`src/rtl/uart_rx.sv`:
```
// uart_rx -- 8N1 UART receiver, LSB first.
//
// Bit period P = baudrate_div + 1 clocks, the same convention as the
// companion transmitter. The asynchronous line is double-flopped. A start
// edge is confirmed half a bit later, each data bit is sampled at its
// centre, and the stop bit is checked at its centre. Each good byte is
// offered through a one-entry valid/ready holding register.
//
// Ports:
//   clk            system clock (12 MHz)
//   rst_n          asynchronous active-low reset (deassertion synchronised inside)
//   baudrate_div   bit period minus one, in clocks (>= 3, static during a frame)
//   uart_rxd       serial input, asynchronous, idles high
//   rx_data        received byte, meaningful while rx_valid is high
//   rx_valid       holding register full
//   rx_ready       consumer accepts; a transfer is rx_valid && rx_ready
//   rx_framing_err one-cycle pulse: stop bit sampled low
//   rx_overrun     one-cycle pulse: byte completed while holding register full and not read
module uart_rx (
   input  logic        clk,
   input  logic        rst_n,
   input  logic [15:0] baudrate_div,
   input  logic        uart_rxd,
   output logic [7:0]  rx_data,
   output logic        rx_valid,
   input  logic        rx_ready,
   output logic        rx_framing_err,
   output logic        rx_overrun
);

   localparam logic [2:0] ST_IDLE  = 3'd0;
   localparam logic [2:0] ST_START = 3'd1;
   localparam logic [2:0] ST_DATA  = 3'd2;
   localparam logic [2:0] ST_STOP  = 3'd3;
   localparam logic [2:0] ST_BREAK = 3'd4;

   // Reset asserts immediately but releases on a clock edge, so no flop
   // sees a reset removal close to its sampling edge.
   logic [1:0] rst_sync_reg;
   logic       rst_int_n;

   always_ff @(posedge clk or negedge rst_n) begin
      if (!rst_n) rst_sync_reg <= 2'b00;
      else        rst_sync_reg <= {rst_sync_reg[0], 1'b1};
   end

   assign rst_int_n = rst_sync_reg[1];

   logic [1:0]  sync_reg;
   logic        rxd_s;
   logic [2:0]  state_reg, state_next;
   logic [15:0] cnt_reg, cnt_next;
   logic [2:0]  bit_cnt_reg, bit_cnt_next;
   logic [7:0]  shift_reg, shift_next;
   logic        done_reg, done_next;
   logic        ferr_next;
   logic        counting;
   logic        tick;

   assign rxd_s    = sync_reg[1];
   assign counting = (state_reg == ST_START) || (state_reg == ST_DATA) || (state_reg == ST_STOP);
   assign tick     = counting && (cnt_reg == 16'd0);

   always_comb begin
      state_next   = state_reg;
      cnt_next     = cnt_reg;
      bit_cnt_next = bit_cnt_reg;
      shift_next   = shift_reg;
      done_next    = 1'b0;
      ferr_next    = 1'b0;

      if (counting && !tick) cnt_next = cnt_reg - 16'd1;

      case (state_reg)
         ST_IDLE: begin
            // Half a period to reach the centre of the start bit.
            if (!rxd_s) begin
               cnt_next   = baudrate_div >> 1;
               state_next = ST_START;
            end
         end
         ST_START: begin
            if (tick) begin
               if (rxd_s) begin
                  // Line went back high before mid-bit: glitch, not a start.
                  cnt_next   = 16'd0;
                  state_next = ST_IDLE;
               end else begin
                  cnt_next     = baudrate_div;
                  bit_cnt_next = 3'd0;
                  state_next   = ST_DATA;
               end
            end
         end
         ST_DATA: begin
            if (tick) begin
               shift_next   = {rxd_s, shift_reg[7:1]};
               bit_cnt_next = bit_cnt_reg + 3'd1;
               cnt_next     = baudrate_div;
               if (bit_cnt_reg == 3'd7) state_next = ST_STOP;
            end
         end
         ST_STOP: begin
            // Leave at mid-stop-bit so the next start edge is seen on time.
            if (tick) begin
               cnt_next   = 16'd0;
               done_next  = rxd_s;
               ferr_next  = !rxd_s;
               state_next = rxd_s ? ST_IDLE : ST_BREAK;
            end
         end
         ST_BREAK: begin
            // One framing error per low period, however long the break.
            if (rxd_s) state_next = ST_IDLE;
         end
         default: state_next = ST_IDLE;
      endcase
   end

   always_ff @(posedge clk or negedge rst_int_n) begin
      if (!rst_int_n) begin
         sync_reg       <= 2'b11;
         state_reg      <= ST_IDLE;
         cnt_reg        <= 16'd0;
         bit_cnt_reg    <= 3'd0;
         shift_reg      <= 8'h00;
         done_reg       <= 1'b0;
         rx_data        <= 8'h00;
         rx_valid       <= 1'b0;
         rx_framing_err <= 1'b0;
         rx_overrun     <= 1'b0;
      end else begin
         sync_reg       <= {sync_reg[0], uart_rxd};
         state_reg      <= state_next;
         cnt_reg        <= cnt_next;
         bit_cnt_reg    <= bit_cnt_next;
         shift_reg      <= shift_next;
         done_reg       <= done_next;
         rx_framing_err <= ferr_next;
         rx_overrun     <= 1'b0;

         // shift_reg still holds the finished byte here: IDLE never shifts.
         if (done_reg) begin
            if (!rx_valid || rx_ready) begin
               rx_data  <= shift_reg;
               rx_valid <= 1'b1;
            end else begin
               rx_overrun <= 1'b1;
            end
         end else if (rx_valid && rx_ready) begin
            rx_valid <= 1'b0;
         end
      end
   end

endmodule
```
`config.mk`:
```
export PLATFORM = asap7
export DESIGN_NAME = uart_rx
export DESIGN_NICKNAME = d
export VERILOG_FILES = /design/src/rtl/uart_rx.sv
export SDC_FILE = /design/constraint.sdc
export NUM_CORES = 1
export LEC_CHECK = 0
export ABC_AREA = 1
export BUFFER_PORTS_ARGS = -buffer_cell BUFx2_ASAP7_75t_R
export CAP_MARGIN = 15
export CORE_MARGIN = 1.5
export CORE_UTILIZATION = 25
export CORNER = TC
export DETAILED_ROUTE_END_ITERATION = 6
export PLACE_DENSITY = 0.45
export SETUP_SLACK_MARGIN = 50.0
export SLEW_MARGIN = 10
export SYNTH_ARGS = -nofsm -noshare
export SYNTH_HDL_FRONTEND = slang
export SYNTH_SLANG_ARGS = --single-unit
```
`constraint.sdc`:
```
# times in ps, capacitances in fF
create_clock -name clk -period 295 [get_ports clk]
set_clock_uncertainty 15 [all_clocks]
set_input_delay 29.5 -clock clk [delete_from_list [all_inputs] [get_ports clk]]
set_output_delay 29.5 -clock clk [all_outputs]
set_load 1 [all_outputs]
```
==> metrics.md, run 1 <==
| Metric | Value |
|---|---|
| CTS tree | `done` |
| DRC | `0` |
| Antenna-violating nets left | `0` |
| Total die area | `261 µm²` |
| Peak supply drop | `4.07 mV` |
| Outcome | `finished, final reports clean` |
| Flops & latches, synth | `46` |
| Slew margin rel. | `71.2%` |
| Drt pass-1 iters | `3` |
| Global-route wire length before repair | `1.48 mm` |
| Total wire length | `910 µm` |
| Sequential area share after synthesis | `40.2%` |
| Worst-Margin Slew | `92.0 ps` |
| Top cell type's share of synthesized area | `40.2%` |
| Placed insts | `516` |
| Most frequent cells in the layout | `61 x BUFx2, 48 x NAND2x1, 47 x TIEHIx1, 46 x DFFASRHQNx1, 43 x BUFx3` |
| Initial Util | `25.5%` |
| HP Class | `input port to register` |
| Clk root buf | `BUFx4` |
| Crit start category | `register` |
| Pint | `0.566 mW` |
| Critical path class | `register to register` |
| Post-synth cell types | `27` |
| Reg power frac | `21.5%` |
| WP data required | `322 ps` |
| Cells after Synth | `321` |
| Maxcap violations | `0` |
| DR WL/cell | `1.58 µm` |
| Final Hold Viols | `0` |
| Top area cells in the synthesized netlist | `DFFASRHQNx1 40%, OAI21x1 10%, NAND2x1 10%` |
| I/O pin count | `31` |
| Synthesized area | `43.3 µm²` |
| Gate power share | `68.4%` |
| Final setup fails | `0` |
| Mean area per synthesized cell | `0.135 µm²` |
| Largest area contributor in the netlist | `DFFASRHQNx1` |
| Clock buffer count from CTS | `5` |
| Fin crit period | `270 ps` |
| Area after DPL | `52.9 µm²` |
| Leakage | `44.6 nW` |
| Diodes inserted | `0` |
| Net load switching power | `0.494 mW` |
| Final Instance Count excl. Fillers | `577` |
| Row Count | `48` |
| Vias/cell | `5.53` |
| Gr usage total | `4.34%` |
| Clock power frac | `10.1%` |
| Commonest non-fill, non-tap cell in the layout | `BUFx2` |
| Starting DRT DRC Count | `44` |
| CTS max path bufs | `2` |
| IO Port Bufs | `30` |
| Synthesis Warnings | `1` |
| Crit path DAT | `298 ps` |
| Area Overhead vs Synth | `36.3%` |
| Die height | `16.2 µm` |
| Cell Pwr Density | `17900 nW/µm²` |
| Worst setup EP type | `register` |
| Sw frac | `46.6%` |
| Pin count of the biggest net entering global routing | `27` |
| Max Fclk | `3700 MHz` |
| RSZ-0062 raised after global routing | `yes` |
| Max reg flops | `16` |
| GR Overflow Total | `0` |
| Die width | `16.2 µm` |
| Final RePlAce weighted congestion | `0.530` |
| Seq. cell area | `17.4 µm²` |
| Crit Path Max Fanout | `6` |
| Max Slew Vio Count | `0` |
| Core area | `170 µm²` |
| Clock slew at reported path FFs | `30 ps` |
| Layout fillers | `893` |
| Final instance area | `59.1 µm²` |
| Worst-skew pair later-pin latency | `60 ps` |
| H-Tree Depth | `2` |
| Vias in the first global route | `3121` |
| Share of layout cells above drive strength 1 | `37.2%` |
| Nets | `500` |
| Vias | `3188` |
| Period utilization | `91.7%` |
| Dpl hpwl | `682 µm` |
| Multi-input gate area | `24.0 µm²` |
| Clk sinks | `46` |
-- area by class of cell --
cell class                      instances  share of cell area (%)
Tie cell                               47                    3.48
Clock inverter                          3                   0.839
Sequential cell                        46                    29.5
Multi-Input combinational cell        224                    40.5
Clock buffer                            5                   0.864
Inverter                               40                    3.06
Timing Repair Buffer                  116                    17.0
Tap cell                               96                    4.74
-- path summary, 6_finish.rpt --
kind / end / cells after the start / slack, ps / start
max: bit_cnt_reg[2] / 9 / 25 / cnt_reg[9]
min: sync_reg[0] / 4 / 2 / uart_rxd
max reg2reg: bit_cnt_reg[2] / 9 / 25 / cnt_reg[9]
min reg2reg: rst_sync_reg[1] / 1 / 31 / rst_sync_reg[0]
max in group asynchronous: cnt_reg[10] / 2 / 139 / rst_sync_reg[1]
min in group asynchronous: rst_sync_reg[1] / 6 / 16 / rst_n
-- logic make-up (layout without fill, tap and decap cells) --
| kind of cell | Yosys count | count (layout) | share of synthesized area (%) |
|---|---|---|---|
| and+or+nand+nor | 123 | 123 | 27.7 |
| AOI/OAI and AO/OA | 94 | 94 | 23.3 |
| buffers and inverters | 50 | 164 | 6.06 |
| DFF | 46 | 46 | 40.2 |
| xor gates and xnor gates | 7 | 7 | 2.59 |
| other | 1 | 47 | 0.101 |
-- cell usage after synthesis --
cell and instances:
OA21x2 12, INVx2 1, NOR2x1 26, NAND2x1 51
BUFx4 1, NOR3x1 2, DFFASRHQNx1 46, AND5x1 1
OR2x2 1, AO21x1 28, OR3x1 4, NAND2x2 6
BUFx6f 1, AND2x4 2, AOI22x1 4, BUFx3 2
NOR2x2 3, AND3x1 11, INVx1 39, BUFx2 6
XOR2x2 5, AND2x2 10, TIEHIx1 1, OAI21x1 39
NAND3x1 6, AOI21x1 11, XNOR2x2 2
-- stage by stage --
step	worst slack [ps]	hold WS, ps	total power [mW]	setup TNS (ps)	utilization, %
finish	24.5	2.04	1.06	0	34.7
global route	12.8	0.0480	1.11	0	34.7
CTS	22.7	0.0338	1.06	0	34.4
detailed placement	2.27	7.05	0.866	0	31.1
global placement	5.17	6.88	0.864	0	31.1
floorplan	-9.85	-6.66	0.742	-56.0	-
-- layer usage --
layer	wire length, µm	vias up	GRT usage, %	share of wire [%]
M4	39	16	0.923	4.3
M7	0	-	0	0
M3	441	93	8.89	48
M1	-	1305	-	-
M2	405	1774	9.93	45
M6	0	0	0	0
M5	24	0	1.29	2.6
-- critical path, cell delays in order, from the launching register on --
cell and delay, ps:
DFFASRHQNx1 75, NAND2x2 26, NOR2x2 17, NAND2x2 19
NOR2x2 18, BUFx6f 21, BUFx6f 19, NAND2x2 17
NAND2x1 14, OAI21x1 9
-- power by group through the flow --
stage          clock network [mW]  logic [mW]  registers [mW]
2_1_floorplan                   0       0.488           0.254
3_3_place_gp                    0       0.628           0.235
3_5_place_dp                    0       0.630           0.236
4_1_cts                     0.112       0.719           0.229
5_1_grt                     0.117       0.760           0.231
6_report                    0.107       0.725           0.228
-- repair_timing --
action                     in CTS  in global routing
hold buffers                   31                  0
gates cloned                    0                  1
hold endpoints to repair       21                  0
setup buffers                  17                  4
setup endpoints to repair      31                 31
pin swaps                      19                  6
resized for setup              16                  5
No activity file was read; power rests on OpenSTA's default activity.
==> run 2, diff against run 1 <==
--- a/config.mk
+++ b/config.mk
@@ -6,13 +6,14 @@
 export NUM_CORES = 1
 export LEC_CHECK = 0
 export ABC_AREA = 1
-export BUFFER_PORTS_ARGS = -buffer_cell BUFx2_ASAP7_75t_R
+export BUFFER_PORTS_ARGS = -buffer_cell BUFx4_ASAP7_75t_R
 export CAP_MARGIN = 15
 export CORE_MARGIN = 1.5
 export CORE_UTILIZATION = 25
 export CORNER = TC
 export DETAILED_ROUTE_END_ITERATION = 6
 export PLACE_DENSITY = 0.45
+export RECOVER_POWER = 50
 export SETUP_SLACK_MARGIN = 50.0
 export SLEW_MARGIN = 10
 export SYNTH_ARGS = -nofsm -noshare
==> run 2 against run 1 <==
Against the previous run:
- sequential power is essentially flat
- fmax is essentially flat
- utilization grew 0.28 points
- wire length grew 1.8%
- critical path depth shrank 1
- clock-buffer cell count is the same
- global-route usage grew 0.097 points
- die area is the same
- first-iteration DRC count grew 4.5%
- sequential share of layout area shrank 0.24 points
- register-to-register slack is essentially flat
- critical path type unchanged
- largest cell class unchanged
==> metrics.md, run 2 (same netlist as run 1, synthesis figures left out) <==
| Metric | Value |
|---|---|
| HP Class | `input port to register` |
| Clk root buf | `BUFx4` |
| Nets | `499 (-0.20%)` |
| Slew margin rel. | `50.7% (-21 points)` |
| Depth of the most critical reg-to-reg path | `8 (-1)` |
| Max Slew Vio Count | `0 (unchanged)` |
| Most frequent cells in the layout | `48 x NAND2x1, 47 x TIEHIx1, 47 x BUFx3, 46 x DFFASRHQNx1, 39 x OAI21x1` |
| Area after DPL | `54.0 µm² (+2.2%)` |
| Total die area | `261 µm² (unchanged)` |
| Core area | `170 µm² (unchanged)` |
| H-Tree Depth | `2 (unchanged)` |
| Maxcap violations | `0 (unchanged)` |
| Share of layout cells above drive strength 1 | `37.3% (+0.078 points)` |
| I/O pin count | `31 (unchanged)` |
| Final Hold Viols | `0 (unchanged)` |
| Worst path cell trace | `NAND2x1 > NOR2x2 > NAND2x2 > NOR2x2 > AOI21x1 > BUFx6f > OAI21x1 > NAND2x2` |
| Outcome | `finished, final reports clean` |
| Layout fillers | `870 (-2.6%)` |
| Critical path class | `register to register` |
| Clk sinks | `46 (unchanged)` |
| Reg-to-reg setup timing slack | `25 ps (about the same)` |
| Post-layout util | `35.0% (+0.28 points)` |
| WP data required | `321 ps (about the same)` |
| Fin Hold WS | `2.41 ps (+0.371 ps)` |
| Total wire length | `926 µm (+1.8%)` |
| Vias | `3168 (-0.63%)` |
| Clock slew at reported path FFs | `30 ps (about the same)` |
| Reg power frac | `21.6% (about the same)` |
| CP startpoint | `cnt_reg[3]` |
| Reg2reg end | `cnt_reg[12]` |
| Final instance area | `59.6 µm² (+0.81%)` |
| Total power | `1.06 mW (+0.21%)` |
| Final RePlAce weighted congestion | `0.527 (-0.74%)` |
| Worst-skew pair later-pin latency | `61 ps (about the same)` |
| Vias/cell | `5.50 (-0.45%)` |
| Pint | `0.564 mW (-0.39%)` |
| Clock buffer count from CTS | `5 (unchanged)` |
| Gate power share | `68.4% (about the same)` |
| Area Overhead vs Synth | `37.4%` |
| CTS tree | `done` |
| Gr usage total | `4.44% (+0.097 points)` |
| Max Fclk | `3700 MHz (about the same)` |
| Dpl hpwl | `702 µm (+2.9%)` |
| Fin crit period | `270 ps (-0.0212 ps)` |
| Peak supply drop | `3.43 mV (-16%)` |
| Die width | `16.2 µm (unchanged)` |
| Net load switching power | `0.498 mW (+0.90%)` |
| Crit path DAT | `297 ps (about the same)` |
| DR WL/cell | `1.61 µm (+1.9%)` |
| Clock power frac | `10.1% (about the same)` |
| Die height | `16.2 µm (unchanged)` |
| Drt pass-1 iters | `2 (-1)` |
| IO Port Bufs | `30 (unchanged)` |
| CTS max path bufs | `2 (unchanged)` |
| Final setup fails | `0 (unchanged)` |
| Worst Setup EP | `cnt_reg[12]` |
| DRC | `0 (unchanged)` |
| Diodes inserted | `0 (unchanged)` |
| Starting DRT DRC Count | `46 (+4.5%)` |
| Sw frac | `46.9% (+0.32 points)` |
| Worst path max stage delay | `73 ps (-2 ps)` |
| Row Count | `48 (unchanged)` |
| Cell Pwr Density | `17800 nW/µm² (-0.60%)` |
| Worst-Margin Slew | `158 ps (+65.7 ps)` |
| Slowest CP cell | `DFFASRHQNx1` |
| RSZ-0062 raised after global routing | `yes` |
| GR Overflow Total | `0 (unchanged)` |
| Antenna-violating nets left | `0 (unchanged)` |
| Final setup TNS | `0 ps (unchanged)` |
| Global-route wire length before repair | `1.49 mm (+0.54%)` |
| Crit Path Max Fanout | `7 (+1)` |
| Critical R2R Launch | `cnt_reg[3]` |
| Period utilization | `91.7% (about the same)` |
| Crit start category | `register` |
| Initial Util | `25.5% (unchanged)` |
| Pin count of the biggest net entering global routing | `28 (+3.7%)` |
| Commonest non-fill, non-tap cell in the layout | `NAND2x1` |
| Vias in the first global route | `3171 (+1.6%)` |
| Worst setup EP type | `register` |
| Leakage | `45.7 nW (+2.5%)` |
| Max reg flops | `16 (unchanged)` |
run 2: changes by cell type in the layout (fill, tap and decap cells not counted), sizes merged:
cell / before / now
BUF: 121 / 120
run 2: worst min-delay path by stage:
stage / startpoint / end / slack, ps / depth (start not counted)
after floorplan: rst_n / rst_sync_reg[0] / -7 / 0
after global placement: rst_n / rst_sync_reg[1] / 12 / 1
after detailed placement: rst_n / rst_sync_reg[1] / 12 / 1
after CTS: baudrate_div[13] / cnt_reg[12] / 0.9 / 4
after global routing: baudrate_div[15] / cnt_reg[15] / 2 / 4
final: baudrate_div[15] / cnt_reg[15] / 2 / 4
run 2: metal layers:
metal	routed length [µm]	track usage (%)
M3	467	9.19
M5	26	1.34
M6	0	0
M7	0	0
M2	383	9.80
M4	48	1.19
run 2: metrics by stage:
stage / cells / setup WS, ps
after floorplan: 367 / -9.85
after global placement: 520 / 7.58
after detailed placement: 520 / 6.25
after CTS: 572 / 24.2
after global routing: 576 / 15.5
final: 576 / 24.6
run 2: power by group through the flow:
stage	sequential [mW]	combinational [mW]	clock, mW
2_1_floorplan	0.254	0.488	0
6_report	0.229	0.726	0.107
3_3_place_gp	0.236	0.643	0
4_1_cts	0.230	0.719	0.110
5_1_grt	0.231	0.762	0.116
3_5_place_dp	0.237	0.643	0
run 2: final cells by class:
| type | instances | area (µm²) | share of cell area, % |
|---|---|---|---|
| flip-flops and latches | 46 | 17.4 | 29.3 |
| inverters | 40 | 1.88 | 3.16 |
| multi-input cells | 224 | 23.9 | 40.1 |
| clock inverters | 3 | 0.510 | 0.857 |
| clock buffers | 5 | 0.510 | 0.857 |
| well taps | 96 | 2.80 | 4.70 |
| repair buffers | 115 | 10.5 | 17.6 |
| tie cells | 47 | 2.06 | 3.45 |
run 2: worst max-delay path, delay by kind of cell (launching register included):
| kind | cells | cell delay, ps |
|---|---|---|
| AOI/OAI and AO/OA | 2 | 37 |
| and+or+nand+nor | 5 | 96 |
| buffers and inverters | 1 | 27 |
| DFF | 1 | 73 |
run 2: timing repair:
item / in CTS / in global routing
gates resized for setup: 16 / 5
setup buffers: 15 / 3
endpoints found under the hold margin: 21 / 1
endpoints found under the setup margin: 31 / 32
pin swaps: 18 / 6
hold buffers: 28 / 1
cloned: 1 / 0
==> run 3, diff against run 2 <==
--- a/config.mk
+++ b/config.mk
@@ -8,11 +8,13 @@
 export ABC_AREA = 1
 export BUFFER_PORTS_ARGS = -buffer_cell BUFx4_ASAP7_75t_R
 export CAP_MARGIN = 15
+export CELL_PAD_IN_SITES_DETAIL_PLACEMENT = 1
+export CELL_PAD_IN_SITES_GLOBAL_PLACEMENT = 1
 export CORE_MARGIN = 1.5
 export CORE_UTILIZATION = 25
 export CORNER = TC
 export DETAILED_ROUTE_END_ITERATION = 6
-export PLACE_DENSITY = 0.45
+export PLACE_DENSITY = 0.52
 export RECOVER_POWER = 50
 export SETUP_SLACK_MARGIN = 50.0
 export SLEW_MARGIN = 10
==> run 3 against run 2 <==
Against the previous run:
- combinational power is essentially flat
- wire length grew 6.7%
- first-iteration DRC count shrank 11%
==> metrics.md, run 3 (same netlist as run 1, synthesis figures left out) <==
| Metric | Value |
|---|---|
| Core area | `170 µm² (unchanged)` |
| Reg2reg end | `cnt_reg[12]` |
| GR Util M2 | `10.9% (+1.1 points)` |
| Slew margin rel. | `19.0% (-32 points)` |
| Final RePlAce weighted congestion | `0.519 (-1.3%)` |
| HP Class | `input port to register` |
| Reg power frac | `21.3% (-0.3 points)` |
| Crit path DAT | `302 ps (+5 ps)` |
| Pint | `0.575 mW (+2.0%)` |
| Outcome | `finished, final reports clean` |
| Fin Hold WS | `1.71 ps (-0.701 ps)` |
| Antenna-violating nets left | `0 (unchanged)` |
| Starting DRT DRC Count | `41 (-11%)` |
| Clk sinks | `46 (unchanged)` |
| Vias/cell | `5.59 (+1.7%)` |
| Row Count | `48 (unchanged)` |
| Pin count of the biggest net entering global routing | `31 (+11%)` |
| Global-route M3 utilization | `9.99% (+0.80 points)` |
| M4 GRT Util | `0.997% (-0.19 points)` |
| Total wire length | `988 µm (+6.7%)` |
| Layout fillers | `1030 (+18%)` |
| Hold path endpoint | `cnt_reg[15]` |
| Final Instance Count excl. Fillers | `577 (+0.17%)` |
| Die height | `16.2 µm (unchanged)` |
| WP data required | `322 ps (about the same)` |
| H-Tree Depth | `2 (unchanged)` |
| Diodes inserted | `0 (unchanged)` |
| Commonest non-fill, non-tap cell in the layout | `NAND2x1` |
| Max Slew Vio Count | `0 (unchanged)` |
| Critical R2R Launch | `cnt_reg[3]` |
| Gr usage total | `4.83% (+0.39 points)` |
| Nets | `500 (+0.20%)` |
| Max reg flops | `16 (unchanged)` |
| Placed insts | `518 (-0.38%)` |
| Net load switching power | `0.495 mW (-0.55%)` |
| Top Usage Layer GRT | `M2` |
| Worst-Margin Slew | `259 ps (+101 ps)` |
| IO Port Bufs | `30 (unchanged)` |
| Vias | `3228 (+1.9%)` |
| Reg-to-reg setup timing slack | `20 ps (-4 ps)` |
| Die width | `16.2 µm (unchanged)` |
| Area Overhead vs Synth | `37.4% (about the same)` |
| Maxcap violations | `0 (unchanged)` |
| Leakage | `46.5 nW (+1.6%)` |
| CTS max path bufs | `2 (unchanged)` |
| Total die area | `261 µm² (unchanged)` |
| Crit Path Max Fanout | `4 (-3)` |
| Final setup fails | `0 (unchanged)` |
| Peak supply drop | `3.52 mV (+2.7%)` |
| Final Hold Viols | `0 (unchanged)` |
| Worst-skew pair later-pin latency | `60 ps (about the same)` |
| WHS Path Cells | `4 (unchanged)` |
| Clock buffer count from CTS | `5 (unchanged)` |
| Drt pass-1 iters | `3 (+1)` |
| Clock slew at reported path FFs | `29 ps (-2 ps)` |
| RSZ-0062 raised after global routing | `yes` |
| Total power | `1.07 mW (+0.78%)` |
| Area after DPL | `53.8 µm² (-0.43%)` |
| Final instance area | `59.5 µm² (about the same)` |
| I/O pin count | `31 (unchanged)` |
| Depth of the most critical reg-to-reg path | `8 (unchanged)` |
| Crit start category | `register` |
| Worst setup EP type | `register` |
| Hold Crit Start | `baudrate_div[15]` |
| CTS tree | `done` |
| Clk root buf | `BUFx4` |
| Vias in the first global route | `3265 (+3.0%)` |
| Gate power share | `68.0% (-0.4 points)` |
| Cell Pwr Density | `18000 nW/µm² (+0.83%)` |
| Period utilization | `93.1% (+1.4 points)` |
| Sw frac | `46.3% (-0.62 points)` |
| Max Fclk | `3640 MHz (-1.5%)` |
| DRC | `0 (unchanged)` |
| Initial Util | `25.5% (unchanged)` |
| Critical path class | `register to register` |
| Share of layout cells above drive strength 1 | `37.0% (-0.29 points)` |
| DR WL/cell | `1.71 µm (+6.5%)` |
| Clock power frac | `10.7% (+0.6 points)` |
| GR Overflow Total | `0 (unchanged)` |
| Fin crit period | `275 ps (+4.12 ps)` |
| Most frequent cells in the layout | `49 x NAND2x1, 47 x TIEHIx1, 47 x BUFx3, 46 x DFFASRHQNx1, 39 x OAI21x1` |
| Dpl hpwl | `729 µm (+3.9%)` |
| Global-route wire length before repair | `1.63 mm (+9.7%)` |
-- run 3: worst max path at each step --
stage,start,end,slack (ps)
after floorplan,cnt_reg[3],cnt_reg[15],-10
after CTS,cnt_reg[13],cnt_reg[3],18
after detailed placement,cnt_reg[0],bit_cnt_reg[2],0.3
after global routing,cnt_reg[6],cnt_reg[14],8
final,cnt_reg[3],cnt_reg[12],20
after global placement,cnt_reg[0],bit_cnt_reg[2],7
-- run 3: cell type report --
cell class                      count  area (µm²)  share of cell area [%]
Inverter                           40        1.84                    3.09
Timing Repair Buffer              116        10.6                    17.9
Sequential cell                    46        17.4                    29.3
Tap cell                           96        2.80                    4.70
Multi-Input combinational cell    224        23.9                    40.1
Clock inverter                      2       0.190                   0.318
Tie cell                           47        2.06                    3.45
Clock buffer                        6       0.714                    1.20
-- run 3: power groups by stage --
| stage | sequential [mW] | combinational, mW | clock (mW) |
|---|---|---|---|
| 6_report | 0.228 | 0.728 | 0.114 |
| 5_1_grt | 0.231 | 0.767 | 0.124 |
| 4_1_cts | 0.228 | 0.718 | 0.119 |
| 3_5_place_dp | 0.236 | 0.640 | 0 |
| 3_3_place_gp | 0.235 | 0.635 | 0 |
| 2_1_floorplan | 0.254 | 0.488 | 0 |
-- run 3: metal layers --
layer | up-vias | routed length [µm] | part of all wire, %
M1 | 1305 | - | -
M2 | 1823 | 419 | 42
M3 | 80 | 503 | 51
M4 | 20 | 37 | 3.7
M5 | 0 | 27 | 2.7
M6 | 0 | 0 | 0
M7 | - | 0 | 0
-- run 3: stage by stage --
stage,worst slack (ps),setup TNS [ps],utilization [%]
2_1_floorplan,-9.85,-56.0,-
5_1_grt,8.26,0,35.0
3_3_place_gp,6.70,0,31.6
3_5_place_dp,0.288,0,31.6
6_report,20.4,0,35.0
4_1_cts,17.6,0,34.7
-- run 3: worst max-delay path, stage by stage (launching register included) --
cell and delay, ps:
DFFASRHQNx1 69, NAND2x1 26, NOR2x2 22, NAND2x2 20, NOR2x2 16, AOI21x1 26, BUFx3 32, OAI21x1 18
NAND2x2 12
-- run 3: repair_timing --
item / CTS / global route
setup buffers: 18 / 2
resized for setup: 12 / 12
hold buffers: 28 / 1
endpoints found under the setup margin: 30 / 32
pin swaps: 16 / 9
hold endpoints to repair: 21 / 1
gates cloned: 2 / 0
